**config.mk**
```make
export PLATFORM = ihp-sg13g2
export DESIGN_NAME = program_loader
export DESIGN_NICKNAME = d
export VERILOG_FILES = /design/src/rtl/program_loader.sv
export SDC_FILE = /design/constraint.sdc
export NUM_CORES = 1
export LEC_CHECK = 0
export ABC_AREA = 1
export BUFFER_PORTS_ARGS = -buffer_cell sg13g2_buf_2
export CAP_MARGIN = 20
export CELL_PAD_IN_SITES_DETAIL_PLACEMENT = 0
export CELL_PAD_IN_SITES_GLOBAL_PLACEMENT = 1
export CORE_MARGIN = 25
export CORE_UTILIZATION = 40
export DETAILED_ROUTE_END_ITERATION = 16
export MAX_ROUTING_LAYER = Metal4
export PLACE_DENSITY = 0.82
export SLEW_MARGIN = 10
export SYNTH_ARGS = -nofsm -noshare
export SYNTH_HDL_FRONTEND = slang
export SYNTH_SLANG_ARGS = --single-unit
```
**constraint.sdc**
```tcl
create_clock -name clk -period 1.4 [get_ports clk]
set_input_delay 0 -clock clk [delete_from_list [all_inputs] [get_ports clk]]
set_output_delay 0 -clock clk [all_outputs]
set_load 0.01 [all_outputs]
```
**src/rtl/program_loader.sv**
```systemverilog
// Program loader: lets a host write program words into RAM over the W-bus while
// holding the CPU controller frozen, then restarts the controller at address 0.
module program_loader #(
  parameter int unsigned DATA_W = 8,
  parameter int unsigned ADDR_W = 4
) (
  input  logic              clk,
  input  logic              reset,
  input  logic              load_mode,
  input  logic              wr_valid,
  input  logic [DATA_W-1:0] wr_data,
  output logic              wr_ready,
  input  logic              cpu_mar_load,
  input  logic              cpu_ram_enable,
  output logic              mar_load,
  output logic              ram_enable,
  output logic              ram_write,
  output logic              bus_drive,
  output logic [DATA_W-1:0] bus_data,
  output logic              cpu_hold,
  output logic              cpu_restart,
  output logic [ADDR_W-1:0] load_addr,
  output logic              full
);

  typedef enum logic [2:0] {
    StRun,
    StLdWait,
    StLdAddr,
    StLdData,
    StLdFull
  } state_e;

  state_e            state_q, state_d;
  logic [ADDR_W-1:0] addr_q, addr_d;
  logic [DATA_W-1:0] word_q, word_d;
  logic              full_q, full_d;
  logic              restart_q, restart_d;

  logic              accept;
  logic              last_addr;

  // wr_ready is only ever high in StLdWait, so the handshake reduces to this.
  assign accept    = (state_q == StLdWait) && wr_valid;
  assign last_addr = &addr_q;

  // Next-state and datapath register updates.
  always_comb begin
    state_d   = state_q;
    addr_d    = addr_q;
    word_d    = word_q;
    full_d    = full_q;
    restart_d = 1'b0;

    case (state_q)
      StRun: begin
        if (load_mode) begin
          state_d = StLdWait;
          addr_d  = '0;
          full_d  = 1'b0;
        end
      end
      StLdWait: begin
        // A presented word wins over a concurrent exit request.
        if (accept) begin
          state_d = StLdAddr;
          word_d  = wr_data;
        end else if (!load_mode) begin
          state_d   = StRun;
          restart_d = 1'b1;
        end
      end
      StLdAddr: begin
        state_d = StLdData;
      end
      StLdData: begin
        addr_d = addr_q + ADDR_W'(1);
        if (last_addr) begin
          state_d = StLdFull;
          full_d  = 1'b1;
        end else begin
          state_d = StLdWait;
        end
      end
      StLdFull: begin
        if (!load_mode) begin
          state_d   = StRun;
          restart_d = 1'b1;
        end
      end
      default: begin
        state_d = StRun;
      end
    endcase
  end

  // State and datapath registers with synchronous reset.
  always_ff @(posedge clk) begin
    if (reset) begin
      state_q   <= StRun;
      addr_q    <= '0;
      word_q    <= '0;
      full_q    <= 1'b0;
      restart_q <= 1'b0;
    end else begin
      state_q   <= state_d;
      addr_q    <= addr_d;
      word_q    <= word_d;
      full_q    <= full_d;
      restart_q <= restart_d;
    end
  end

  // Output decode from registered state; only the RUN pass-through is combinational.
  always_comb begin
    wr_ready   = 1'b0;
    mar_load   = 1'b0;
    ram_enable = 1'b0;
    ram_write  = 1'b0;
    bus_drive  = 1'b0;
    bus_data   = '0;
    cpu_hold   = 1'b1;

    case (state_q)
      StRun: begin
        cpu_hold   = 1'b0;
        mar_load   = cpu_mar_load;
        ram_enable = cpu_ram_enable;
      end
      StLdWait: begin
        wr_ready = 1'b1;
      end
      StLdAddr: begin
        bus_drive = 1'b1;
        bus_data  = DATA_W'(addr_q);
        mar_load  = 1'b1;
      end
      StLdData: begin
        bus_drive = 1'b1;
        bus_data  = word_q;
        ram_write = 1'b1;
      end
      StLdFull: begin
        // Held with no handshake until load_mode drops.
      end
      default: begin
        cpu_hold = 1'b1;
      end
    endcase
  end

  assign cpu_restart = restart_q;
  assign load_addr   = addr_q;
  assign full        = full_q;

endmodule

```
==> impl_metrics.py, run 1 <==
metrics = {
    "global_route": {
        "track_usage_pct": 5.75,
        "metal3_usage_pct": 6.13,
        "antenna_found_initial": 0,
        "global_route.usage.metal2_pct": 11.0,
        "grt_pass1_vias": 839,
        "use_metal4_pct": 0,
        "grt_busiest_layer": "Metal2",
        "grt_overflow": 0,
        "grt_max_degree": 9,
        "grt_pass1_wl_mm": 5.59,
    },
    "sta": {
        "report.final.slew_viol_count": 0,
        "drv_fanout": 0,
        "min_period_over_period_pct": 84.1,
        "clock.fmax_mhz": 849,
        "fin_setup_tns_ps": 0,
        "relSlewSlack_pct": 92.4,
        "grt_setup_unrepaired": "no",
        "post-route-min-period_ps": 1180,
        "skew_ps": 9.04,
        "tightest_slew_ps": 192,
        "finalHoldViolations": 0,
        "setup_slack_ps": 222,
        "setup_violations": 0,
    },
    "final_layout": {
        "drive_gt1_share_pct": 26.6,
        "fin_nets": 182,
        "mostFrequentLayoutCells": "buf_2, dfrbpq_1, tiehi",
        "n_antenna_cell": 0,
        "mostFrequentLayoutCell": "buf_2",
        "area_growth_pct": 33.0,
    },
    "worst_setup_path": {
        "critPathMaxFanout": 7,
        "crit_family": "buffers and inverters",
        "arrival_ps": 1260,
        "worstPathCellList": "inv_4 > nand3_1 > inv_2 > nand2b_1 > nor2b_1 > nor3_1 > dlygate4sd3_1",
        "cp_num_buf_inv": 3,
        "end_kind": "flip-flop",
        "cp_slowest_cell": "dlygate4sd3_1",
        "crit_type": "reg -> reg",
        "required_ps": 1480,
        "worst_setup_path_start_kind": "flip-flop",
        "crit_path_max_incr_delay_ps": 380,
    },
    "logic_synthesis": {
        "syn_area_sq_um": 1600,
        "yosysUniqueCellTypes": 19,
        "ys_seq_elements": 17,
        "synthCells": 107,
        "syn_area_per_cell_sq_um": 14.9,
        "ys_warn_count": 1,
        "yosysSeqAreaShare_pct": 52.2,
    },
    "drt": {
        "drc": 0,
        "wl_metal2_mm": 2.05,
        "wl_metal4_um": 55,
        "wire_per_inst_um": 21.4,
        "drtIter0Drc": 93,
        "num_vias": 846,
        "via_per_inst": 5.01,
        "first_pass_iters": 4,
        "wl_metal3_mm": 1.51,
        "ant_nets": 0,
        "drt_wl_total_mm": 3.62,
    },
    "pwr": {
        "power_density_nw_per_um2": 463,
        "pwr-share-comb_pct": 10.3,
        "peakVddDrop_mv": 2.57,
        "seqPwrFrac_pct": 70.1,
        "intPower_uw": 802,
        "leakage_nw": 111,
        "pwr-share-clk_pct": 19.6,
        "swShare_pct": 18.4,
        "power.switching_uw": 181,
    },
    "clocking": {
        "h-tree-depth": 2,
        "cts_made_buffers": 5,
        "cts-root-buf": "buf_2",
        "postCtsSetupBuffers": 0,
        "clk_path_buf_depth": 2,
        "cts_tree": "done",
        "numClockSinks": 17,
        "insertion_delay_ps": 190,
        "cts.reportedPaths.clkPinSlew_ps": 60,
    },
    "floorplanning": {
        "die_width_um": 113,
        "row_count": 16,
        "io_pins": 34,
        "die_h_um": 113,
        "taps": 0,
        "dieArea_sq_um": 12800,
        "core_sq_um": 3770,
        "initial_core_util_pct": 42.3,
    },
    "placed_design": {
        "dp_hpwl_mm": 2.93,
        "port_buffers": 33,
        "place_congestion": 0.614,
        "place_ws_ps": 453,
    },
    "run_status": {
        "status": "completed",
    },
    "job": {
        "max-cap-violations": 0,
    },
    "hold_path": {
        "min_path_type": "in -> reg",
    },
}
## kinds of logic after synthesis
kind of cell / after synthesis / synth area share (%)
AO/OA/AOI/OAI: 32 / 18.2
buffers and inverters: 18 / 8.52
flip-flops: 17 / 52.2
other: 1 / 0.455
AND/OR/NAND/NOR: 39 / 20.7
## power by group through the flow
| stage | sequential, mW | combinational [mW] | clock, mW |
|---|---|---|---|
| 2_1_floorplan | 0.699 | 0.0587 | 0 |
| 3_3_place_gp | 0.700 | 0.0945 | 0 |
| 3_5_place_dp | 0.700 | 0.0958 | 0 |
| 4_1_cts | 0.689 | 0.102 | 0.200 |
| 5_1_grt | 0.689 | 0.114 | 0.221 |
| 6_report | 0.689 | 0.102 | 0.192 |
## cell usage after synthesis (all sizes together)
cell	instances	share of area, %
dfrbpq	17	52
a21oi	16	9.1
o21ai	16	9.1
inv	15	5.7
nand2	13	6.4
nor2	9	4.5
nand3	7	4.0
nor2b	6	3.4
buf	3	2.8
nor3	2	1.1
nand2b	1	0.57
nor4	1	0.68
tiehi	1	0.45
## routing by layer
layer	part of all wire, %	vias up
Metal5	0	-
Metal4	1.5	0
Metal3	42	17
Metal2	57	361
Metal1	-	468
## worst reg2reg max path, stage by stage, from the launching register on
cell and delay, ps:
dfrbpq_1 260, inv_4 50, nand3_1 100, inv_2 60
nand2b_1 70, nor2b_1 80, nor3_1 70, dlygate4sd3_1 380
## final cells by class
| class | count | area [sq um] |
|---|---|---|
| fillers | 230 | 1650 |
| flip-flops and latches | 17 | 833 |
| multi-input cells | 71 | 621 |
| repair buffers | 41 | 394 |
| tie cells | 17 | 123 |
| inverters | 15 | 90.7 |
| clock buffers | 5 | 45.4 |
| clock inverters | 3 | 16.3 |
## state kept, by name, indices dropped and copies added, names as in the netlist
signal and count:
full 1, cpu_restart 1, load_addr 4, state_q 3
word_q 8
## metrics by stage
stage	instances	hold WS [ps]	utilization [%]	instance area, sq um	total power, mW
finish	169	12.7	56.3	2120	0.983
global route	169	2.12	56.3	2120	1.02
CTS	169	9.31	56.3	2120	0.991
detailed placement	157	163	52.9	2000	0.796
global placement	157	165	52.9	2000	0.795
floorplan	123	52.7	-	1710	0.757
## repair_timing
item / in CTS / in global routing
hold endpoints to repair: 4 / 0
gates resized for setup: 0 / 0
hold buffers: 4 / 0
endpoints found under the setup margin: 0 / 0
## path summary, 6_finish.rpt
check / from / endpoint / slack [ps] / depth (start not counted)
setup / recovery: state_q[1] / cpu_restart / 220 / 7
setup reg to reg: state_q[1] / cpu_restart / 220 / 7
hold / removal: wr_data[2] / word_q[2] / 10 / 3
hold reg to reg: word_q[1] / word_q[1] / 300 / 2
Power figures use the tool's default switching activity.
==> inputs of run 2 (changes only) <==
--- a/config.mk
+++ b/config.mk
@@ -11,10 +11,10 @@
 export CELL_PAD_IN_SITES_DETAIL_PLACEMENT = 0
 export CELL_PAD_IN_SITES_GLOBAL_PLACEMENT = 1
 export CORE_MARGIN = 25
-export CORE_UTILIZATION = 40
+export CORE_UTILIZATION = 38
 export DETAILED_ROUTE_END_ITERATION = 16
 export MAX_ROUTING_LAYER = Metal4
-export PLACE_DENSITY = 0.82
+export PLACE_DENSITY = 0.78
 export SLEW_MARGIN = 10
 export SYNTH_ARGS = -nofsm -noshare
 export SYNTH_HDL_FRONTEND = slang
==> constraint.sdc (replaced) <==
create_clock -name clk -period 1.17 [get_ports clk]
set_input_delay 0 -clock clk [delete_from_list [all_inputs] [get_ports clk]]
set_output_delay 0 -clock clk [all_outputs]
set_load 0.01 [all_outputs]
==> run 2 against run 1 <==
Sequential power rose by 20%; clock power is 21% higher; first-iteration DRC count shrank 34%; clock skew decreased by 2.4 ps; combinational power rose by 25%; non-clock buffer count rose by 1; global-route usage rose by 0.39 points.
==> impl_metrics.py, run 2 (synthesized netlist as in run 1, its figures left out) <==
metrics = {
    "run_status": {
        "status": "completed",
    },
    "floorplanning": {
        "io_pins": 34,
        "die_width_um": 115,
        "dieArea_sq_um": 13200,
        "core_sq_um": 3890,
        "die_h_um": 115,
        "taps": 0,
        "initial_core_util_pct": 41.0,
        "row_count": 16,
    },
    "pwr": {
        "pwr-share-comb_pct": 10.7,
        "pwr-share-clk_pct": 19.5,
        "total_power_mw": 1.18,
        "power.switching_uw": 222,
        "intPower_uw": 963,
        "seqPwrFrac_pct": 69.7,
        "peakVddDrop_mv": 3.40,
        "power_density_nw_per_um2": 553,
        "swShare_pct": 18.7,
        "leakage_nw": 115,
    },
    "clocking": {
        "cts-root-buf": "buf_2",
        "h-tree-depth": 2,
        "numClockSinks": 17,
        "postCtsSetupBuffers": 0,
        "cts_made_buffers": 5,
        "cts_tree": "done",
        "clk_path_buf_depth": 2,
        "insertion_delay_ps": 190,
        "cts.reportedPaths.clkPinSlew_ps": 60,
    },
    "sta": {
        "worst_hold_slack_ps": 8.78,
        "post-route-min-period_ps": 1050,
        "tightest_slew_ps": 171,
        "clock.fmax_mhz": 955,
        "grt_setup_unrepaired": "no",
        "fin_setup_tns_ps": 0,
        "finalHoldViolations": 0,
        "setup_violations": 0,
        "report.final.slew_viol_count": 0,
        "skew_ps": 6.64,
        "relSlewSlack_pct": 93.2,
        "drv_fanout": 0,
        "min_period_over_period_pct": 89.5,
    },
    "drt": {
        "wl_metal4_um": 89,
        "ant_nets": 0,
        "wl_metal3_mm": 1.51,
        "wl_metal2_mm": 2.28,
        "drc": 0,
        "num_vias": 850,
        "first_pass_iters": 4,
        "drt_wl_total_mm": 3.88,
        "via_per_inst": 5.00,
        "wire_per_inst_um": 22.8,
        "drtIter0Drc": 61,
    },
    "final_layout": {
        "fin_area_sq_um": 2140,
        "fin_nets": 183,
        "n_antenna_cell": 0,
        "mostFrequentLayoutCell": "buf_2",
        "mostFrequentLayoutCells": "buf_2, tiehi, o21ai_1, a21oi_1, dfrbpq_1",
        "drive_gt1_share_pct": 27.6,
        "largest-register": "word_q",
        "area_growth_pct": 34.2,
        "largest_reg_flops": 8,
    },
    "worst_setup_path": {
        "critPathMaxFanout": 8,
        "worstPathCellList": "inv_4 > nand3_1 > inv_2 > nand2_2 > buf_2 > o21ai_1 > a21oi_1",
        "cp_slowest_cell": "dfrbpq_2",
        "end_kind": "flip-flop",
        "r2r_slack_ps": 120,
        "cp-endpoint": "word_q[5]",
        "crit_start": "state_q[1]",
        "r2r_start": "state_q[1]",
        "crit_path_max_incr_delay_ps": 230,
        "arrival_ps": 1110,
        "r2r-end": "word_q[5]",
        "worst_setup_path_start_kind": "flip-flop",
        "required_ps": 1230,
        "reg2regPathDepth": 7,
        "crit_type": "reg -> reg",
    },
    "hold_path": {
        "min_path_type": "in -> reg",
    },
    "placed_design": {
        "place_congestion": 0.581,
        "dp_hpwl_mm": 3.14,
        "postPlaceCellArea_sq_um": 2000,
        "port_buffers": 33,
    },
    "global_route": {
        "track_usage_pct": 6.13,
        "grt_pass1_vias": 921,
        "grt_max_degree": 9,
        "grt_overflow": 0,
        "antenna_found_initial": 0,
        "grt_pass1_wl_mm": 5.98,
    },
    "job": {
        "max-cap-violations": 0,
    },
}
==> run 2: changes by cell type in the layout (fill, tap and decap cells not counted) <==
cell / delta
buf_1: -1
dfrbpq_1: -1
dfrbpq_2: +1
dlygate4sd3_1: +1
buf_2: +1
==> run 2: how the worst min path moves through the flow <==
stage	startpoint	endpoint	slack, ps	cells past startpoint
3_3_place_gp	load_mode	cpu_restart	170	2
5_1_grt	wr_data[7]	word_q[7]	-0.4	3
3_5_place_dp	reset	full	170	2
4_1_cts	wr_data[7]	word_q[7]	2	3
6_report	wr_data[7]	word_q[7]	9	3
2_1_floorplan	reset	full	50	1
==> run 2: per-stage QoR <==
stage	setup WS [ps]	instances	util (%)
global placement	237	157	51.4
CTS	99.6	168	54.2
detailed placement	208	157	51.4
finish	123	170	55.1
floorplan	306	123	-
global route	32.2	170	55.1
==> run 2: worst max-delay path, delay by kind of cell (launching register included) <==
kind | cells | cell delay [ps]
buffers and inverters | 3 | 250
and+or+nand+nor | 2 | 210
DFF | 1 | 230
AOI/OAI and AO/OA | 2 | 230
==> run 2: area by class of cell <==
type,count,area [sq um]
fillers,250,1750
flip-flops and latches,17,835
multi-input cells,71,621
repair buffers,42,412
tie cells,17,123
inverters,15,90.7
clock buffers,5,45.4
clock inverters,3,16.3
==> run 2: power groups by stage <==
stage	sequential, mW	combinational [mW]	clock [mW]
5_1_grt	0.826	0.142	0.269
2_1_floorplan	0.836	0.0702	0
6_report	0.826	0.127	0.232
3_3_place_gp	0.838	0.114	0
3_5_place_dp	0.840	0.116	0
4_1_cts	0.826	0.125	0.241
==> run 2: what timing repair did <==
item,4_1_cts,5_1_grt
setup endpoints to repair,0,2
hold buffers,3,2
gates resized for setup,0,1
hold endpoints to repair,5,2
==> run 2: layer usage <==
metal / vias to the layer above / GRT usage [%] / part of all wire (%)
Metal1: 470 / - / -
Metal2: 369 / 11.8 / 59
Metal3: 11 / 6.30 / 39
Metal4: 0 / 0.257 / 2.3
Metal5: - / - / 0
==> inputs of run 3 (changes only) <==
--- a/config.mk
+++ b/config.mk
@@ -14,7 +14,7 @@
 export CORE_UTILIZATION = 38
 export DETAILED_ROUTE_END_ITERATION = 16
 export MAX_ROUTING_LAYER = Metal4
-export PLACE_DENSITY = 0.78
+export PLACE_DENSITY_LB_ADDON = 0.08
 export SLEW_MARGIN = 10
 export SYNTH_ARGS = -nofsm -noshare
 export SYNTH_HDL_FRONTEND = slang
==> run 3 against run 2 <==
Clock power is 2% higher; cell area hardly changed; power hardly changed; worst setup slack worse by 25 ps; core utilization hardly changed; sequential power hardly changed; highest routed layer unchanged; largest power group unchanged; fmax is 2.3% lower; die area stayed put; critical endpoint is now state_q[1]; first-iteration DRC count is 23% higher.
==> impl_metrics.py, run 3 (synthesized netlist as in run 1, its figures left out) <==
metrics = {
    "sta": {
        "tightest_slew_ps": 187,
        "worst_hold_slack_ps": 9.62,
        "grt_setup_unrepaired": "no",
        "post-route-min-period_ps": 1070,
        "finalHoldViolations": 0,
        "report.final.slew_viol_count": 0,
        "min_period_over_period_pct": 91.6,
        "skew_ps": 4.19,
        "fin_setup_tns_ps": 0,
        "relSlewSlack_pct": 92.5,
        "clock.fmax_mhz": 933,
        "setup_violations": 0,
        "drv_fanout": 0,
    },
    "hold_path": {
        "min-delay-start": "wr_data[2]",
        "hold_end": "word_q[2]",
        "hold_path_depth": 3,
        "min_path_type": "in -> reg",
    },
    "floorplanning": {
        "dieArea_sq_um": 13200,
        "row_count": 16,
        "die_width_um": 115,
        "core_sq_um": 3890,
        "die_h_um": 115,
        "io_pins": 34,
        "taps": 0,
        "initial_core_util_pct": 41.0,
    },
    "drt": {
        "wire_per_inst_um": 21.5,
        "drt_wl_total_mm": 3.65,
        "drc": 0,
        "num_vias": 832,
        "via_per_inst": 4.89,
        "first_pass_iters": 4,
        "drtIter0Drc": 75,
        "ant_nets": 0,
    },
    "pwr": {
        "total_power_mw": 1.19,
        "seqPwrFrac_pct": 69.6,
        "power_density_nw_per_um2": 554,
        "leakage_nw": 116,
        "power.switching_uw": 223,
        "pwr-share-comb_pct": 10.5,
        "intPower_uw": 963,
        "pwr-share-clk_pct": 19.9,
        "swShare_pct": 18.8,
        "peakVddDrop_mv": 3.57,
    },
    "clocking": {
        "cts-root-buf": "buf_2",
        "cts.reportedPaths.clkPinSlew_ps": 60,
        "cts_made_buffers": 5,
        "insertion_delay_ps": 190,
        "h-tree-depth": 2,
        "clk_path_buf_depth": 2,
        "cts_tree": "done",
        "numClockSinks": 17,
    },
    "final_layout": {
        "n_antenna_cell": 0,
        "fin_nets": 183,
        "drive_gt1_share_pct": 27.1,
        "mostFrequentLayoutCell": "buf_2",
        "mostFrequentLayoutCells": "buf_2, tiehi, o21ai_1, a21oi_1, dfrbpq_1",
        "largest-register": "word_q",
        "largest_reg_flops": 8,
        "area_growth_pct": 34.1,
        "final_core_util_pct": 55.0,
        "fillers": 241,
        "finalNonFillerCells": 170,
    },
    "global_route": {
        "grt_pass1_wl_mm": 5.56,
        "track_usage_pct": 5.70,
        "antenna_found_initial": 0,
        "grt_overflow": 0,
        "grt_pass1_vias": 899,
        "grt_max_degree": 9,
    },
    "worst_setup_path": {
        "worst_setup_path_start_kind": "flip-flop",
        "end_kind": "flip-flop",
        "reg2regPathDepth": 4,
        "crit_type": "reg -> reg",
        "r2r_start": "state_q[0]",
        "arrival_ps": 1150,
        "r2r_slack_ps": 100,
        "required_ps": 1250,
        "r2r-end": "state_q[1]",
        "critPathMaxFanout": 8,
    },
    "placed_design": {
        "port_buffers": 33,
        "place_congestion": 0.583,
        "dp_hpwl_mm": 2.91,
        "dp.cells": 157,
    },
    "job": {
        "max-cap-violations": 0,
    },
    "run_status": {
        "status": "completed",
    },
}
-- run 3: cell types whose count changed in the layout (fill, tap and decap cells not counted) --
cell   previous run  this run
buf_1             3         4
buf_2            39        38
-- run 3: critical path, cell delays in order, from the launching register on --
cell	delay, ps
dfrbpq_1	220
nor2_2	150
nand2_1	100
a21oi_1	100
dlygate4sd3_1	390
-- run 3: per-stage QoR --
step | area (sq um) | setup WS [ps]
6_report | 2140 | 98.3
3_5_place_dp | 2000 | 156
4_1_cts | 2110 | 72.8
5_1_grt | 2140 | 17.9
3_3_place_gp | 2000 | 242
2_1_floorplan | 1710 | 306
-- run 3: cell type report --
cell class / instances / area (sq um) / share of cell area [%]
Clock buffer: 5 / 45.4 / 2.12
Clock inverter: 3 / 16.3 / 0.763
Inverter: 15 / 90.7 / 4.24
Multi-Input combinational cell: 71 / 621 / 29.0
Sequential cell: 17 / 835 / 39.0
Tie cell: 17 / 123 / 5.76
Timing Repair Buffer: 42 / 410 / 19.2
-- run 3: how the worst max path moves through the flow --
stage | startpoint | endpoint | slack (ps)
6_report | state_q[0] | state_q[1] | 100
2_1_floorplan | state_q[1] | word_q[2] | 310
3_5_place_dp | state_q[1] | full | 160
5_1_grt | state_q[1] | bus_data[0] | 20
4_1_cts | state_q[1] | bus_data[1] | 70
3_3_place_gp | state_q[1] | full | 240
-- run 3: power by group through the flow --
stage | Clock (mW) | Sequential, mW | Combinational, mW
floorplan | 0 | 0.836 | 0.0702
global placement | 0 | 0.838 | 0.113
detailed placement | 0 | 0.838 | 0.114
CTS | 0.246 | 0.824 | 0.121
global route | 0.269 | 0.825 | 0.141
finish | 0.236 | 0.825 | 0.125
-- run 3: repair_timing --
| item | 4_1_cts | 5_1_grt |
|---|---|---|
| hold buffers | 3 | 2 |
| setup buffers | 0 | 0 |
| setup endpoints to repair | 0 | 5 |
| hold endpoints to repair | 4 | 2 |
| resized for setup | 0 | 1 |
-- run 3: routing by layer --
metal | global-route usage, % | wire [um]
Metal5 | - | 0
Metal4 | 0 | 61
Metal3 | 6.61 | 1610
Metal2 | 10.2 | 1980
